[src/rtl/coin_pkg.sv]
// Shared encodings and geometry helpers for the falling-coin scheduler.
// Sprite size doubles per scale step; x is always lane centre minus half the sprite width.
package coin_pkg;

    typedef enum logic [1:0] {
        SCALE_X1 = 2'd0,
        SCALE_X2 = 2'd1,
        SCALE_X4 = 2'd2
    } scale_e;

    typedef enum logic [1:0] {
        LANE_LEFT   = 2'd0,
        LANE_CENTRE = 2'd1,
        LANE_RIGHT  = 2'd2
    } lane_e;

    localparam int SCREEN_W    = 1280;
    localparam int SCREEN_H    = 720;
    localparam int SPRITE_BASE = 32;

    function automatic logic [15:0] half_width(input scale_e s);
        case (s)
            SCALE_X2: half_width = 16'(SPRITE_BASE);
            SCALE_X4: half_width = 16'(SPRITE_BASE * 2);
            default:  half_width = 16'(SPRITE_BASE / 2);
        endcase
    endfunction

    function automatic scale_e scale_from_y(input logic [15:0] y,
                                            input logic [15:0] y_x2,
                                            input logic [15:0] y_x4);
        if (y < y_x2) return SCALE_X1;
        if (y < y_x4) return SCALE_X2;
        return SCALE_X4;
    endfunction

    function automatic logic [15:0] slot_x(input lane_e lane, input scale_e s,
                                           input logic [15:0] x_l,
                                           input logic [15:0] x_c,
                                           input logic [15:0] x_r);
        logic [15:0] centre;
        case (lane)
            LANE_LEFT:  centre = x_l;
            LANE_RIGHT: centre = x_r;
            default:    centre = x_c;
        endcase
        return centre - half_width(s);
    endfunction

    // Only three lanes exist, so the fourth random code folds onto the centre lane.
    function automatic lane_e lane_from_rand(input logic [1:0] r);
        return (r == 2'd3) ? LANE_CENTRE : lane_e'(r);
    endfunction

endpackage

[src/rtl/coin_lfsr8.sv]
// 8-bit Fibonacci LFSR (taps 8,6,5,4) used to pick spawn lanes; steps once per enable.
module coin_lfsr8 (
    input  logic       i_clk,
    input  logic       i_rst,
    input  logic       i_en,
    output logic [7:0] o_state
);

    logic [7:0] r_state;
    logic       w_fb;

    assign w_fb = r_state[7] ^ r_state[5] ^ r_state[4] ^ r_state[3];

    always_ff @(posedge i_clk or posedge i_rst) begin
        if (i_rst) begin
            r_state <= 8'hA5;
        end else if (i_en) begin
            r_state <= {r_state[6:0], w_fb};
        end
    end

    assign o_state = r_state;

endmodule

[src/rtl/coin_spawn_scheduler.sv]
// Per-frame coin scheduler: on each v_sync rising edge it walks every slot (fall, collect, miss),
// then spends one cycle spawning a coin into the lowest free slot when the spawn interval allows.
module coin_spawn_scheduler
    import coin_pkg::*;
#(
    parameter int NUM_SLOTS    = 4,
    parameter int SPAWN_FRAMES = 90,
    parameter int Y_END        = SCREEN_H - 4 * SPRITE_BASE,
    parameter int Y_SCALE2     = 300,
    parameter int Y_SCALE4     = 450,
    parameter int LANE_L       = 400,
    parameter int LANE_C       = SCREEN_W / 2,
    parameter int LANE_R       = 880
) (
    input  logic                      i_clk,
    input  logic                      i_rst,
    input  logic                      i_v_sync,
    input  logic [NUM_SLOTS-1:0]      i_collect,
    output logic [NUM_SLOTS-1:0]      o_slot_active,
    output logic [16*NUM_SLOTS-1:0]   o_slot_x,
    output logic [16*NUM_SLOTS-1:0]   o_slot_y,
    output logic [2*NUM_SLOTS-1:0]    o_slot_scale,
    output logic                      o_collect_pulse,
    output logic                      o_miss_pulse,
    output logic [15:0]               o_score,
    output logic                      o_busy
);

    localparam int KW = (NUM_SLOTS > 1) ? $clog2(NUM_SLOTS) : 1;
    localparam int CW = $clog2(SPAWN_FRAMES + 1);
    localparam logic [CW-1:0] CNT_MAX = CW'(SPAWN_FRAMES);
    localparam logic [15:0]   YE = 16'(Y_END);
    localparam logic [15:0]   Y2 = 16'(Y_SCALE2);
    localparam logic [15:0]   Y4 = 16'(Y_SCALE4);
    localparam logic [15:0]   XL = 16'(LANE_L);
    localparam logic [15:0]   XC = 16'(LANE_C);
    localparam logic [15:0]   XR = 16'(LANE_R);

    typedef enum logic [1:0] {S_WAIT, S_STEP, S_SPAWN} state_e;

    state_e              r_state;
    logic [KW-1:0]       r_k;
    logic                r_vs_q;
    logic [NUM_SLOTS-1:0] r_flag;
    logic [NUM_SLOTS-1:0] r_active;
    logic [15:0]         r_y [NUM_SLOTS];
    logic [15:0]         r_x [NUM_SLOTS];
    scale_e              r_scale [NUM_SLOTS];
    lane_e               r_lane [NUM_SLOTS];
    logic [CW-1:0]       r_cnt;
    logic                r_collect_p;
    logic                r_miss_p;
    logic [15:0]         r_score;
    logic                r_busy;

    logic                w_tick;
    logic                w_lfsr_en;
    logic [7:0]          w_lfsr;
    logic                w_unused_lfsr;
    logic [15:0]         w_y_next;
    scale_e              w_scale_next;
    logic [CW-1:0]       w_cnt_inc;
    logic                w_free_any;
    logic [KW-1:0]       w_free_idx;
    lane_e               w_spawn_lane;
    logic [NUM_SLOTS-1:0] w_flag_clr;

    coin_lfsr8 u_lfsr (
        .i_clk   (i_clk),
        .i_rst   (i_rst),
        .i_en    (w_lfsr_en),
        .o_state (w_lfsr)
    );

    assign w_lfsr_en     = (r_state == S_SPAWN);
    assign w_unused_lfsr = ^w_lfsr[7:2];
    assign w_spawn_lane  = lane_from_rand(w_lfsr[1:0]);
    assign w_tick        = i_v_sync & ~r_vs_q;
    assign w_y_next      = r_y[r_k] + 16'd1;
    assign w_scale_next  = scale_from_y(w_y_next, Y2, Y4);
    assign w_cnt_inc     = (r_cnt == CNT_MAX) ? r_cnt : r_cnt + CW'(1);
    assign w_flag_clr    = (r_state == S_STEP) ? (NUM_SLOTS'(1) << r_k) : '0;

    always_comb begin
        w_free_any = 1'b0;
        w_free_idx = '0;
        for (int i = NUM_SLOTS - 1; i >= 0; i--) begin
            if (!r_active[i]) begin
                w_free_any = 1'b1;
                w_free_idx = KW'(i);
            end
        end
    end

    // A request landing in the very cycle its slot is consumed survives into the next frame.
    always_ff @(posedge i_clk or posedge i_rst) begin
        if (i_rst) begin
            r_flag <= '0;
        end else begin
            r_flag <= (r_flag & ~w_flag_clr) | i_collect;
        end
    end

    always_ff @(posedge i_clk or posedge i_rst) begin
        if (i_rst) begin
            r_state     <= S_WAIT;
            r_k         <= '0;
            r_vs_q      <= 1'b0;
            r_active    <= '0;
            r_cnt       <= '0;
            r_collect_p <= 1'b0;
            r_miss_p    <= 1'b0;
            r_score     <= '0;
            r_busy      <= 1'b0;
            for (int i = 0; i < NUM_SLOTS; i++) begin
                r_y[i]     <= '0;
                r_x[i]     <= '0;
                r_scale[i] <= SCALE_X1;
                r_lane[i]  <= LANE_LEFT;
            end
        end else begin
            r_vs_q      <= i_v_sync;
            r_collect_p <= 1'b0;
            r_miss_p    <= 1'b0;
            case (r_state)
                S_WAIT: begin
                    if (w_tick) begin
                        r_state <= S_STEP;
                        r_k     <= '0;
                        r_busy  <= 1'b1;
                    end
                end
                S_STEP: begin
                    if (r_active[r_k]) begin
                        if (r_flag[r_k]) begin
                            r_active[r_k] <= 1'b0;
                            r_collect_p   <= 1'b1;
                            r_score       <= r_score + 16'd1;
                        end else if (w_y_next >= YE) begin
                            r_active[r_k] <= 1'b0;
                            r_miss_p      <= 1'b1;
                        end else begin
                            r_y[r_k]     <= w_y_next;
                            r_scale[r_k] <= w_scale_next;
                            r_x[r_k]     <= slot_x(r_lane[r_k], w_scale_next, XL, XC, XR);
                        end
                    end
                    if (r_k == KW'(NUM_SLOTS - 1)) begin
                        r_state <= S_SPAWN;
                    end else begin
                        r_k <= r_k + KW'(1);
                    end
                end
                S_SPAWN: begin
                    r_state <= S_WAIT;
                    r_busy  <= 1'b0;
                    if ((w_cnt_inc == CNT_MAX) && w_free_any) begin
                        r_cnt                <= '0;
                        r_active[w_free_idx] <= 1'b1;
                        r_y[w_free_idx]      <= '0;
                        r_scale[w_free_idx]  <= SCALE_X1;
                        r_lane[w_free_idx]   <= w_spawn_lane;
                        r_x[w_free_idx]      <= slot_x(w_spawn_lane, SCALE_X1, XL, XC, XR);
                    end else begin
                        r_cnt <= w_cnt_inc;
                    end
                end
                default: begin
                    r_state <= S_WAIT;
                    r_busy  <= 1'b0;
                end
            endcase
        end
    end

    always_comb begin
        o_slot_x     = '0;
        o_slot_y     = '0;
        o_slot_scale = '0;
        for (int i = 0; i < NUM_SLOTS; i++) begin
            o_slot_x[16*i +: 16]   = r_x[i];
            o_slot_y[16*i +: 16]   = r_y[i];
            o_slot_scale[2*i +: 2] = r_scale[i];
        end
    end

    assign o_slot_active   = r_active;
    assign o_collect_pulse = r_collect_p;
    assign o_miss_pulse    = r_miss_p;
    assign o_score         = r_score;
    assign o_busy          = r_busy;

endmodule
[config.mk]
export PLATFORM = ihp-sg13g2
export DESIGN_NAME = coin_spawn_scheduler
export DESIGN_NICKNAME = d
export VERILOG_FILES = /design/src/rtl/coin_pkg.sv /design/src/rtl/coin_lfsr8.sv /design/src/rtl/coin_spawn_scheduler.sv
export SDC_FILE = /design/constraint.sdc
export NUM_CORES = 1
export LEC_CHECK = 0
export BUFFER_PORTS_ARGS = -buffer_cell sg13g2_buf_2
export CAP_MARGIN = 25
export CELL_PAD_IN_SITES_DETAIL_PLACEMENT = 0
export CELL_PAD_IN_SITES_GLOBAL_PLACEMENT = 2
export CORE_ASPECT_RATIO = 1.2
export CORE_UTILIZATION = 38
export CTS_BUF_LIST = sg13g2_buf_4 sg13g2_buf_8
export CTS_CLUSTER_DIAMETER = 100
export DETAILED_ROUTE_END_ITERATION = 7
export GPL_TIMING_DRIVEN = 0
export PLACE_DENSITY = 0.9
export SYNTH_ARGS = -nofsm -noshare
export SYNTH_HDL_FRONTEND = slang
export SYNTH_SLANG_ARGS = --single-unit
[constraint.sdc]
create_clock -name i_clk -period 3.5 [get_ports i_clk]
set_input_delay 0.35 -clock i_clk [delete_from_list [all_inputs] [get_ports i_clk]]
set_output_delay 0.35 -clock i_clk [all_outputs]
set_load 0.005 [all_outputs]
**After elaboration in Yosys (flattened, before gate mapping)**

Cells that the tools add are included.

- Reduce and logical (&&, ||, !) cells: 17
- Bitwise operators: 18
- Mux-type cells: 94
- Add/sub/neg operators: 6
- Shifts and indexed selects: 1
- Equality and inequality tests: 18
- $lt $le $gt $ge: 11

Operators with widths:

| operator | number |
|---|---|
| $mux W64 | 8 |
| $pmux W64 S2 | 2 |
| $mux W16 | 14 |
| $bwmux W64 | 3 |
| $and A64 B64 Y64 | 1 |
| $demux W16 S2 | 2 |
| $not A64 Y64 | 1 |
| $pmux W10 S2 | 2 |
| $mux W2 | 17 |
| $add A16 B1 Y16 const B | 2 |
| $bmux W16 S2 | 1 |
| $lt A16 B9 Y1 const B | 2 |
| $mux W8 | 4 |
| $mux W4 | 5 |
| $mux W1 | 19 |
| $bwmux W8 | 2 |
| $ge A16 B10 Y1 const B | 1 |
| $pmux W8 S2 | 1 |
| $sub A16 B16 Y16 | 1 |
| $sub A16 B5 Y16 const B | 1 |
| $eq A7 B7 Y1 const B | 2 |
| $mux W7 | 2 |
| $pmux W7 S2 | 1 |
| $eq A2 B2 Y1 const B | 6 |
| other kinds (34) | 65 |

- Logic and storage cells: 192
- Bits of input ports: 7
- Bits in registers: 191
- Output and inout port bits: 159

**Logic depth before layout (Yosys ltp)**

Gate-level depths: netlist of run 1.

- Word-level depth: 22
- Depth in mapped cells: 14
- Mapped depth without buffers: 8

**Cells and area by module**

A second synthesis of run 1 with hierarchy kept.

- Cell total of the unflattened synthesis: 828
- Area, all modules: 14,522.1 um^2

By module, submodules not included:

| module | cells an instance | times used | seq. area each (um^2) | area each (um^2) |
|---|---|---|---|---|
| coin_spawn_scheduler | 800 | 1 | 7,005.4 | 13,898.0 |
| coin_lfsr8 | 28 | 1 | 391.9 | 624.2 |

**Worst setup path after synthesis of run 1**

No wires, ideal clock.

- Path type: register to register
- From: register r_k[0]
- To: register r_score[15] (netlist: o_score[15])
- Path buffers: 3
- Clock period less this slack: 1.860 ns
- Library setup time: 0.122 ns
- Arrival: 1.737 ns
- Path slack: 1.640 ns
- Stages on the path, launching flop included: 12
- Data required time: 3.378 ns
- Path through: dfrbpq_1 buf_16 mux4_1 and3_1 buf_8 nand4_1 nor3_2 and4_1 buf_8 and4_2 nand3_1 xnor2_1

- Word-level cells in the longest chain between the ends: 3
- Elaborated cells on any way between the ends: 5
- Those cells by class: 4 x mux; 1 x reduce/logical

RTL lines:

| element | RTL line | source |
|---|---|---|
| start, declared | coin_spawn_scheduler.sv:42 | `logic [KW-1:0] r_k;` |
| start signal, assigned | coin_spawn_scheduler.sv:151 | `r_k <= r_k + KW'(1);` |
| $bmux W1 S2 (on tied branches) | coin_spawn_scheduler.sv:134, coin_spawn_scheduler.sv:135 |  |
| $mux W1 (on tied branches) | coin_spawn_scheduler.sv:134, coin_spawn_scheduler.sv:135 |  |
| $reduce_and A3 Y1 (no line) (*) | - |  |
| end signal, assigned | coin_spawn_scheduler.sv:138 | `r_score <= r_score + 16'd1;` |
| end, declared | coin_spawn_scheduler.sv:53 | `logic [15:0] r_score;` |

Every way passes the cells marked *; elsewhere a longest branch is shown, timed or not. The select of a mux whose other input is x is not followed.
A chain may end at the register's enable or synchronous reset.

**Worst setup path after layout of run 1**

- From: register r_k[0]
- To: register r_x, in the netlist o_slot_x[24]

- Word-level cells in the longest chain between the ends: 22
- Elaborated cells on any way between the ends: 50
- Those cells by class: 2 x add/sub; 5 x order compare; 6 x eq/ne; 33 x mux; 1 x bitwise; 3 x reduce/logical

RTL lines:

| element | RTL line | source |
|---|---|---|
| $not A2 Y3 (not written as such) | coin_spawn_scheduler.sv:79, coin_spawn_scheduler.sv:145 |  |
| $bmux W16 S2 | coin_spawn_scheduler.sv:79 | `assign w_y_next = r_y[r_k] + 16'd1;` |
| $mux W16 (not written as such) (2 in series) | coin_spawn_scheduler.sv:79 |  |
| $add A16 B1 Y16 | coin_spawn_scheduler.sv:79 |  |
| $lt A16 B9 Y1 | coin_pkg.sv:33 | `if (y < y_x4) return SCALE_X2;` |
| $mux W1 (2 in series) | coin_pkg.sv:33 |  |
| $mux W2 | coin_pkg.sv:34 | `return SCALE_X4;` |
| $mux W2 | coin_pkg.sv:33 |  |
| (+4 left out) | - |  |
| $mux W16 | coin_spawn_scheduler.sv:134 | `if (r_active[r_k]) begin` |
| $mux W16 | coin_spawn_scheduler.sv:125 | `case (r_state)` |
| $sub A16 B16 Y16 | coin_pkg.sv:47 | `return centre - half_width(s);` |
| $bwmux W64 | coin_spawn_scheduler.sv:145 | `r_x[r_k] <= slot_x(r_lane[r_k], w_scale_next, XL, XC, XR);` |
| $mux W64 | coin_spawn_scheduler.sv:139 | `end else if (w_y_next >= YE) begin` |
| $mux W64 | coin_spawn_scheduler.sv:135 | `if (r_flag[r_k]) begin` |
| $mux W64 | coin_spawn_scheduler.sv:134 |  |
| $pmux W64 S2 | coin_spawn_scheduler.sv:125 |  |
| end signal, assigned by index | coin_spawn_scheduler.sv:145 |  |
| end signal, assigned by index | coin_spawn_scheduler.sv:163 | `r_x[w_free_idx] <= slot_x(w_spawn_lane, SCALE_X1, XL, XC, XR);` |
| end, declared | coin_spawn_scheduler.sv:47 | `logic [15:0] r_x [NUM_SLOTS];` |

Several ways; a longest one is shown, not always the timed one. The select of a mux whose other input is x is not followed.

==> results.toml, run 1 <==
[placement]
hpwl_mm = 24.9
portBuffers = 125
gp_congestion = 0.500

[synthesis]
avgSynthCellArea_sq_um = 18.8
synth_warnings = 1
synth_cells = 710
synth.area.top_cells = "dfrbpq_1, o21ai_1, nand2_1"
ys_types = 36
synth_seq_cells = 151
yosysTopAreaCell = "dfrbpq_1"
yosysSeqAreaShare_pct = 55.3
netlist_area_sq_mm = 0.0134
yosysTopAreaCellShare_pct = 55.3

[grt]
track_usage_pct = 8.59
grt_antenna_before_repair = 0
grt_pass1_wl_mm = 47.5
grt_pass1_vias = 6266
grt_max_degree = 17
grt_overflow = 0

[critical_path]
reg2reg_depth = 16
worst_setup_path_start_kind = "register"
crit_fanout = 8
r2r_setup_slack_ns = 0.32
path_class = "register to register"
r2r_start = "r_k[0]$_DFFE_PP0P_"
worstPathRequired_ns = 3.67
r2r-end = "o_slot_x[24]$_DFFE_PP0P_"
end_kind = "register"
cp.arrival_ns = 3.34

[die]
row_count = 53
die_w_microns = 206
fp.dieArea_sq_mm = 0.0496
fp.dieH_microns = 240
ios = 166
start_util_pct = 39.1
core_sq_mm = 0.0342
taps = 0

[cts]
post-cts-setup-buffers = 0
cts.sinks = 151
htree_levels = 5
cts_tree = "done"
cts-root-buf = "buf_8"
clk_pin_slew_worst_paths_ns = 0.03
cts_resized = 0
cts_made_buffers = 49
clk_latency_ns = 0.31
clockBufferDepth = 3
cts_hold_buf = 0

[run]
max-cap-violations = 0

[sta]
min_period_ns = 3.18
worst_pin_slew_ns = 0.741
setup_viol = 0
drv_fanout = 1
max_freq_mhz = 315
post-route-period-util_pct = 90.7
grt_setup_unrepaired = "false"
slew_headroom_pct = 70.5
final_hold_viol_count = 0
fin_hold_ws_ns = 0.144
drv_slew = 0
skew_ns = 0.00820
fin_setup_tns_ns = 0

[detailed_routing]
routedWlPerCell_microns = 32.3
via_count = 5920
drt_iter0_markers = 370
drc = 0
metal4_length_mm = 1.05
viasPerCell = 6.01
wirelength_mm = 31.8
ant_nets = 0
wl_metal3_mm = 13.6
wirelength_metal2_mm = 17.2
drtPass1Iterations = 4

[layout]
synthToLayoutAreaGrowth_pct = 22.5
drive_gt1_share_pct = 21.3
final_cell_mix = "dfrbpq_1, buf_2, buf_1"
layout.nets = 985
final_common_cell = "dfrbpq_1"
utilization_pct = 47.8
insertedDiodeCount = 0

[worst_hold_path]
hold_end = "r_vs_q$_DFF_PP0_"
hp-class = "primary input to register"
hold_start = "i_v_sync"
hold_path_depth = 1

[outcome]
violations = "max-fanout violations"
outcome = "finished with violations"

[power]
p_per_area_mw_per_mm2 = 301
p_leak_uw = 1.21
intPower_uw = 3950
swShare_pct = 19.7
p_switching_uw = 971
irDropWorstVdd_mv = 3.43
power_frac_seq_pct = 51.1
clkPwrFrac_pct = 32.1
pwr-share-comb_pct = 16.9
-- cell type report --
cell class | count | area (sq um)
plain buffers | 86 | 985
clock buffers | 49 | 1160
clock inverters | 9 | 49.0
fillers | 2016 | 17900
inverters | 19 | 103
multi-input cells | 453 | 4880
flip-flops and latches | 151 | 7400
tie cells | 40 | 290
repair buffers | 178 | 1520
-- power by group through the flow --
stage          registers [uW]  logic (uW)  clock network, uW
2_1_floorplan            2540         631                  0
3_3_place_gp             2560         767                  0
3_5_place_dp             2540         832                  0
4_1_cts                  2520         834               1590
5_1_grt                  2520         895               1680
6_report                 2520         831               1580
-- synth_stat cells, drive strengths merged --
cell type / n
dfrbpq: 151
nand2: 108
o21ai: 104
buf: 86
and2: 31
nor2: 26
xnor2: 23
a21oi: 21
mux4: 20
inv: 19
a22oi: 17
nand2b: 14
nor2b: 12
nand3: 10
xor2: 10
mux2: 9
nor3: 9
or2: 8
a21o: 6
nor4: 5
a221oi: 4
nand4: 4
and3: 3
and4: 3
nand3b: 3
or4: 2
or3: 1
tielo: 1
-- metrics by stage --
stage	instances	total power [uW]	setup slack, ns	instance area, sq um
after floorplan	749	3170	0.369	13700
after global placement	874	3330	-0.714	14800
after detailed placement	927	3370	0.289	15200
after CTS	985	4940	0.262	16400
after global routing	985	5090	0.0724	16400
final	985	4930	0.324	16400
-- kinds of logic after synthesis --
family / after synthesis / synth area share [%]
muxes: 29 / 6.92
DFF: 151 / 55.3
xor gates and xnor gates: 33 / 3.58
and+or+nand+nor: 239 / 15.1
other: 1 / 0.0543
AOI/OAI and AO/OA: 152 / 10.9
buffers and inverters: 105 / 8.14
-- how the worst max path moves through the flow --
stage	from	to	slack, ns	depth (start not counted)
6_report	r_k[0]$_DFFE_PP0P_	o_slot_x[24]$_DFFE_PP0P_	0.32	16
5_1_grt	r_k[0]$_DFFE_PP0P_	o_slot_x[24]$_DFFE_PP0P_	0.07	16
4_1_cts	r_k[0]$_DFFE_PP0P_	o_slot_x[24]$_DFFE_PP0P_	0.26	16
3_5_place_dp	r_k[0]$_DFFE_PP0P_	o_slot_x[41]$_DFFE_PP0P_	0.29	16
3_3_place_gp	i_rst	o_score[6]$_DFFE_PP0P_	-0.71	2
2_1_floorplan	i_rst	o_busy$_DFFE_PP0P_	0.37	1
-- routing by layer --
metal | part of all wire [%] | track usage (%)
Metal5 | 0 | 0
Metal4 | 3.3 | 0.414
Metal3 | 43 | 13.0
Metal2 | 54 | 21.9
-- state kept, by name, summed over array words and instances (netlist names) --
name	flops
o_score	16
r_k	2
r_lane	8
o_slot_scale	8
o_slot_y	64
o_miss_pulse	1
o_slot_x	24
r_flag	4
r_vs_q	1
r_cnt	7
u_lfsr.o_state	8
o_busy	1
o_collect_pulse	1
r_state	2
o_slot_active	4
-- worst max-delay path, stage by stage, from the launching register on --
cell      delay, ns
dfrbpq_1       0.21
buf_16         0.09
buf_1          0.36
buf_16         0.18
buf_1          0.34
mux4_1         0.35
or2_1          0.16
nor4_1         0.15
a21o_1         0.19
a221oi_1       0.09
buf_2          0.13
o21ai_1        0.10
buf_2          0.19
buf_8          0.12
buf_1          0.23
nand2_1        0.10
o21ai_1        0.05
Power figures use the tool's default switching activity.
==> run 2: changes to the inputs <==
--- a/config.mk
+++ b/config.mk
@@ -5,12 +5,13 @@
 export SDC_FILE = /design/constraint.sdc
 export NUM_CORES = 1
 export LEC_CHECK = 0
+export ABC_AREA = 1
 export BUFFER_PORTS_ARGS = -buffer_cell sg13g2_buf_2
 export CAP_MARGIN = 25
 export CELL_PAD_IN_SITES_DETAIL_PLACEMENT = 0
 export CELL_PAD_IN_SITES_GLOBAL_PLACEMENT = 2
 export CORE_ASPECT_RATIO = 1.2
-export CORE_UTILIZATION = 38
+export CORE_UTILIZATION = 36
 export CTS_BUF_LIST = sg13g2_buf_4 sg13g2_buf_8
 export CTS_CLUSTER_DIAMETER = 100
 export DETAILED_ROUTE_END_ITERATION = 7
==> run 2 against run 1 <==
Net effect:
- clock-buffer cell count unchanged
- global-route usage is 0.47 points higher
- sequential share of layout area down 1.2 points
- synthesized cell count rose by 26%
- critical endpoint is now o_slot_x[36]$_DFFE_PP0P_
- the flow still finishes with violations (max-fanout violations)
==> results.toml, run 2 <==
[outcome]
outcome = "finished with violations"
violations = "max-fanout violations"

[sta]
min_period_ns = 3.23
grt_setup_unrepaired = "false"
max_freq_mhz = 309
worst_pin_slew_ns = 0.425
final_hold_viol_count = 0
drv_slew = 0
slew_headroom_pct = 83.1
worst_slack_ns = 0.266
setup_viol = 0
fin_setup_tns_ns = 0
drv_fanout = 1
post-route-period-util_pct = 92.4
skew_ns = 0.0119

[cts]
htree_levels = 5
clk_pin_slew_worst_paths_ns = 0.03
cts.sinks = 151
clockBufferDepth = 3
cts-root-buf = "buf_8"
clk_latency_ns = 0.31
cts_made_buffers = 49
cts_hold_buf = 0
cts_tree = "done"

[synthesis]
synth_seq_cells = 151
netlist_area_sq_mm = 0.0136
yosysSeqAreaShare_pct = 54.2
yosysTopAreaCellShare_pct = 54.2
synth.area.top_cells = "dfrbpq_1, nand2_1, o21ai_1"
ys.flop_type = "dfrbpq_1"
yosysTopAreaCell = "dfrbpq_1"
synth_warnings = 1
avgSynthCellArea_sq_um = 15.2
synthTopCellsByCount = "dfrbpq_1, nand2_1, inv_1, nor2_1, o21ai_1"
ys_types = 32
yosys.cell_count.top_type = "dfrbpq_1"
synth_cells = 895

[die]
fp.dieH_microns = 248
core_sq_mm = 0.0375
fp.dieArea_sq_mm = 0.0528
ios = 166
taps = 0
row_count = 56
start_util_pct = 36.4
die_w_microns = 213

[critical_path]
worst_setup_path_start_kind = "register"
end_kind = "register"
crit_start = "r_k[0]$_DFFE_PP0P_"
worstPathRequired_ns = 3.69
path_class = "register to register"
r2r_start = "r_k[0]$_DFFE_PP0P_"
crit_fanout = 8
worst_path_largest_cell_delay_ns = 0.23
critPathSlowestCell = "buf_1"
cp.arrival_ns = 3.43

[layout]
drive_gt1_share_pct = 20.9
final_cell_mix = "dfrbpq_1, buf_2, nand2_1"
layout.nets = 1179
final_common_cell = "dfrbpq_1"
synthToLayoutAreaGrowth_pct = 23.4
insertedDiodeCount = 0
largest_reg_flops = 64
utilization_pct = 44.9

[placement]
gp_congestion = 0.531
pre_cts_slack_ns = -0.445
hpwl_mm = 28.2
portBuffers = 125

[detailed_routing]
drtPass1Iterations = 6
viasPerCell = 5.75
drc = 0
ant_nets = 0
wirelength_metal2_mm = 18.9
routedWlPerCell_microns = 30.4
via_count = 6780
drt_iter0_markers = 331
metal4_length_mm = 1.25
wl_metal3_mm = 15.7
wirelength_mm = 35.8

[grt]
grt_overflow = 0
track_usage_pct = 9.06
grt_max_degree = 17
grt_pass1_vias = 6914
grt_pass1_wl_mm = 52.6
grt_antenna_before_repair = 0

[worst_hold_path]
hold_start = "i_v_sync"
hp-class = "primary input to register"

[power]
irDropWorstVdd_mv = 7.81
p_leak_uw = 1.36
power_uw = 4730
p_per_area_mw_per_mm2 = 281

[run]
max-cap-violations = 0
run 2: cell count changes in the layout (fill, tap and decap cells not counted), moves of 18 or more:
cell / delta
nor2_1: +72
a21oi_1: +23
nor2b_1: +22
inv_1: +90
o21ai_1: -23
nand3_1: +37
nand2_1: +25
buf_1: -18
and2_1: -29
mux4_1: -20
run 2: worst paths after layout:
check / endpoint / slack [ns] / cells past startpoint
worst max-delay path: o_slot_x[36]$_DFFE_PP0P_ / 0.27 / 29
worst min-delay path: r_vs_q$_DFF_PP0_ / 0.14 / 1
worst max register to register: o_slot_x[36]$_DFFE_PP0P_ / 0.27 / 29
worst min register to register: u_lfsr.o_state[7]$_DFFE_PP1P_ / 0.26 / 1
max in group asynchronous: o_slot_scale[5]$_DFFE_PP0P_ / 2.24 / 6
min in group asynchronous: o_slot_y[45]$_DFFE_PP0P_ / 0.57 / 4
run 2: through the flow:
| step | instance area (sq um) | instances | hold slack (ns) |
|---|---|---|---|
| 4_1_cts | 16700 | 1170 | 0.113 |
| 6_report | 16800 | 1179 | 0.136 |
| 3_3_place_gp | 15100 | 1059 | 0.252 |
| 3_5_place_dp | 15400 | 1108 | 0.262 |
| 5_1_grt | 16800 | 1179 | 0.0895 |
| 2_1_floorplan | 13900 | 934 | 0.248 |
run 2: final cells by class:
type | count | area [sq um]
clock buffer | 49 | 1160
multi-input combinational | 556 | 4960
fill | 2353 | 20700
clock inverter | 9 | 49.0
buffer | 69 | 628
timing repair buffer | 187 | 1680
tie | 40 | 290
inverter | 118 | 680
sequential | 151 | 7400
run 2: repair_timing:
action,in CTS,in global routing
pin swaps,3,5
resized for setup,11,20
hold endpoints to repair,0,0
setup endpoints to repair,76,82
setup buffers,4,9
run 2: per-layer routing:
| layer | global-route usage (%) | up-vias | share of wire, % |
|---|---|---|---|
| Metal1 | - | 3480 | - |
| Metal2 | 23.0 | 3158 | 53 |
| Metal3 | 13.9 | 142 | 44 |
| Metal4 | 0.200 | 0 | 3.5 |
| Metal5 | 0 | - | 0 |
run 2: logic make-up after synthesis:
| kind of cell | count (synthesis) | synth area share (%) |
|---|---|---|
| flip-flops | 151 | 54.2 |
| AND/OR/NAND/NOR | 377 | 22.7 |
| buffers and inverters | 187 | 9.53 |
| AO/OA/AOI/OAI | 153 | 10.7 |
| XOR/XNOR | 25 | 2.66 |
| multiplexers | 1 | 0.133 |
| other | 1 | 0.0532 |
run 2: where the power goes:
| part | internal [uW] | switching [uW] |
|---|---|---|
| registers | 2470 | 40.4 |
| logic | 201 | 434 |
| clock network | 1030 | 551 |
run 2: worst max-delay path: cells and delay by family (launching register included):
kind | cells | cell delay (ns)
buffers and inverters | 13 | 1.48
flip-flops | 1 | 0.18
AND/OR/NAND/NOR | 16 | 1.46
==> run 3: changes to the inputs <==
--- a/config.mk
+++ b/config.mk
@@ -16,7 +16,7 @@
 export CTS_CLUSTER_DIAMETER = 100
 export DETAILED_ROUTE_END_ITERATION = 7
 export GPL_TIMING_DRIVEN = 0
-export PLACE_DENSITY = 0.9
+export PLACE_DENSITY = 0.8
 export SYNTH_ARGS = -nofsm -noshare
 export SYNTH_HDL_FRONTEND = slang
 export SYNTH_SLANG_ARGS = --single-unit
==> run 3 against run 2 <==
Net effect:
- the flow still finishes with violations (max-fanout violations)
- fmax is 1.1% higher
- design area is 0.11% lower
- worst hold slack better by 0.0078 ns
- wire length is 0.81% higher
- core utilization hardly changed
- critical path depth is 1 lower
- power is 0.31% higher
- critical path type unchanged
- highest routed layer unchanged
==> results.toml, run 3 (synthesis results as in run 2) <==
[detailed_routing]
metal4_length_mm = 1.26
wirelength_metal2_mm = 19.2
viasPerCell = 5.59
drt_iter0_markers = 321
drtPass1Iterations = 4
via_count = 6600
routed.top_layer = "Metal4"
routedWlPerCell_microns = 30.6
wirelength_mm = 36.1
wl_metal3_mm = 15.7
ant_nets = 0
drc = 0

[power]
p_switching_uw = 1040
intPower_uw = 3710
clkPwrFrac_pct = 33.4
swShare_pct = 21.8
p_per_area_mw_per_mm2 = 282
pwr-share-comb_pct = 13.6
irDropWorstVdd_mv = 7.40
power_frac_seq_pct = 52.9
p_leak_uw = 1.36

[critical_path]
cpMostUsedCell = "buf_2"
critPathSlowestCell = "dfrbpq_1"
crit_fanout = 8
worstPathRequired_ns = 3.68
crit_start = "r_k[0]$_DFFE_PP0P_"
path_class = "register to register"
cp_num_cells = 28
reg2reg_depth = 28
r2r-end = "o_slot_x[8]$_DFFE_PP0P_"
worst_setup_path_start_kind = "register"
crit_end = "o_slot_x[8]$_DFFE_PP0P_"
r2r_start = "r_k[0]$_DFFE_PP0P_"
cp_num_buf_inv = 11
end_kind = "register"
worst_path_largest_cell_delay_ns = 0.18
cp.arrival_ns = 3.38
r2r_setup_slack_ns = 0.30
path_delay_family = "simple AND/OR/NAND/NOR gates"

[grt]
grt_antenna_before_repair = 0
track_usage_pct = 9.21
grt_pass1_vias = 6842
grt_overflow = 0
grt_pass1_wl_mm = 53.1
grt_max_degree = 17

[outcome]
violations = "max-fanout violations"
outcome = "finished with violations"

[cts]
clk_latency_ns = 0.31
cts.sinks = 151
clk_pin_slew_worst_paths_ns = 0.03
cts-root-buf = "buf_8"
cts_hold_buf = 0
clockBufferDepth = 3
cts_tree = "done"
htree_levels = 5
cts_made_buffers = 49

[die]
die_w_microns = 213
ios = 166
fp.dieArea_sq_mm = 0.0528
row_count = 56
fp.dieH_microns = 248
core_sq_mm = 0.0375
start_util_pct = 36.4
taps = 0

[sta]
final_hold_viol_count = 0
max_freq_mhz = 312
setup_viol = 0
slew_headroom_pct = 85.2
drv_slew = 0
worst_pin_slew_ns = 0.372
min_period_ns = 3.20
fin_hold_ws_ns = 0.143
post-route-period-util_pct = 91.4
drv_fanout = 1
fin_setup_tns_ns = 0
skew_ns = 0.0136

[run]
max-cap-violations = 0

[layout]
insertedDiodeCount = 0
final_cell_mix = "buf_2, dfrbpq_1, nand2_1"
synthToLayoutAreaGrowth_pct = 23.3
final_cells = 1181
drive_gt1_share_pct = 21.0
layout.nets = 1181
largest_reg_flops = 64

[worst_hold_path]
hp-class = "primary input to register"

[placement]
placed_cells = 1108
portBuffers = 125
gp_congestion = 0.522
hpwl_mm = 28.6
## run 3: cell types whose count changed in the layout (fill, tap and decap cells not counted)
cell and change:
buf_2 +5, buf_4 -2, inv_1 -2, inv_2 +2, nand2_1 +2, nand2_2 -2, buf_8 -1, nor3_1 +1
nor3_2 -1
## run 3: worst min-delay path by stage
stage | startpoint | slack [ns] | endpoint | cells past startpoint
floorplan | u_lfsr.o_state[6]$_DFFE_PP0P_ | 0.25 | u_lfsr.o_state[7]$_DFFE_PP1P_ | 1
global placement | u_lfsr.o_state[6]$_DFFE_PP0P_ | 0.25 | u_lfsr.o_state[7]$_DFFE_PP1P_ | 1
detailed placement | u_lfsr.o_state[2]$_DFFE_PP1P_ | 0.26 | u_lfsr.o_state[3]$_DFFE_PP0P_ | 1
CTS | i_v_sync | 0.12 | r_vs_q$_DFF_PP0_ | 1
global route | i_v_sync | 0.12 | r_vs_q$_DFF_PP0_ | 1
finish | i_v_sync | 0.14 | r_vs_q$_DFF_PP0_ | 1
## run 3: cell type report
| class | instances | area (sq um) |
|---|---|---|
| tie | 40 | 290 |
| inverter | 118 | 684 |
| sequential | 151 | 7400 |
| timing repair buffer | 189 | 1680 |
| buffer | 69 | 622 |
| multi-input combinational | 556 | 4950 |
| clock inverter | 9 | 49.0 |
| clock buffer | 49 | 1160 |
| fill | 2359 | 20700 |
## run 3: power by group through the flow
stage	combinational, uW	sequential, uW	clock [uW]
2_1_floorplan	384	2540	0
3_3_place_gp	561	2560	0
3_5_place_dp	610	2530	0
4_1_cts	630	2510	1590
5_1_grt	725	2520	1680
6_report	647	2510	1590
## run 3: routing by layer
layer   vias to the layer above  GRT usage [%]
Metal1                     3485              -
Metal2                     3013           23.4
Metal3                      102           14.3
Metal4                        0          0.117
Metal5                        -              0
## run 3: metrics by stage
step / area [sq um] / util (%) / worst slack, ns / power (uW)
floorplan: 13900 / - / 0.369 / 2920
global placement: 15100 / 40.2 / -0.795 / 3120
global route: 16800 / 44.9 / -0.0159 / 4920
detailed placement: 15400 / 41.1 / -0.442 / 3140
finish: 16800 / 44.9 / 0.300 / 4750
CTS: 16700 / 44.6 / 0.0314 / 4730
## run 3: what timing repair did
item / in CTS / in global routing
resized for setup: 11 / 17
setup buffers: 8 / 7
endpoints found under the setup margin: 81 / 80
pin swaps: 6 / 5
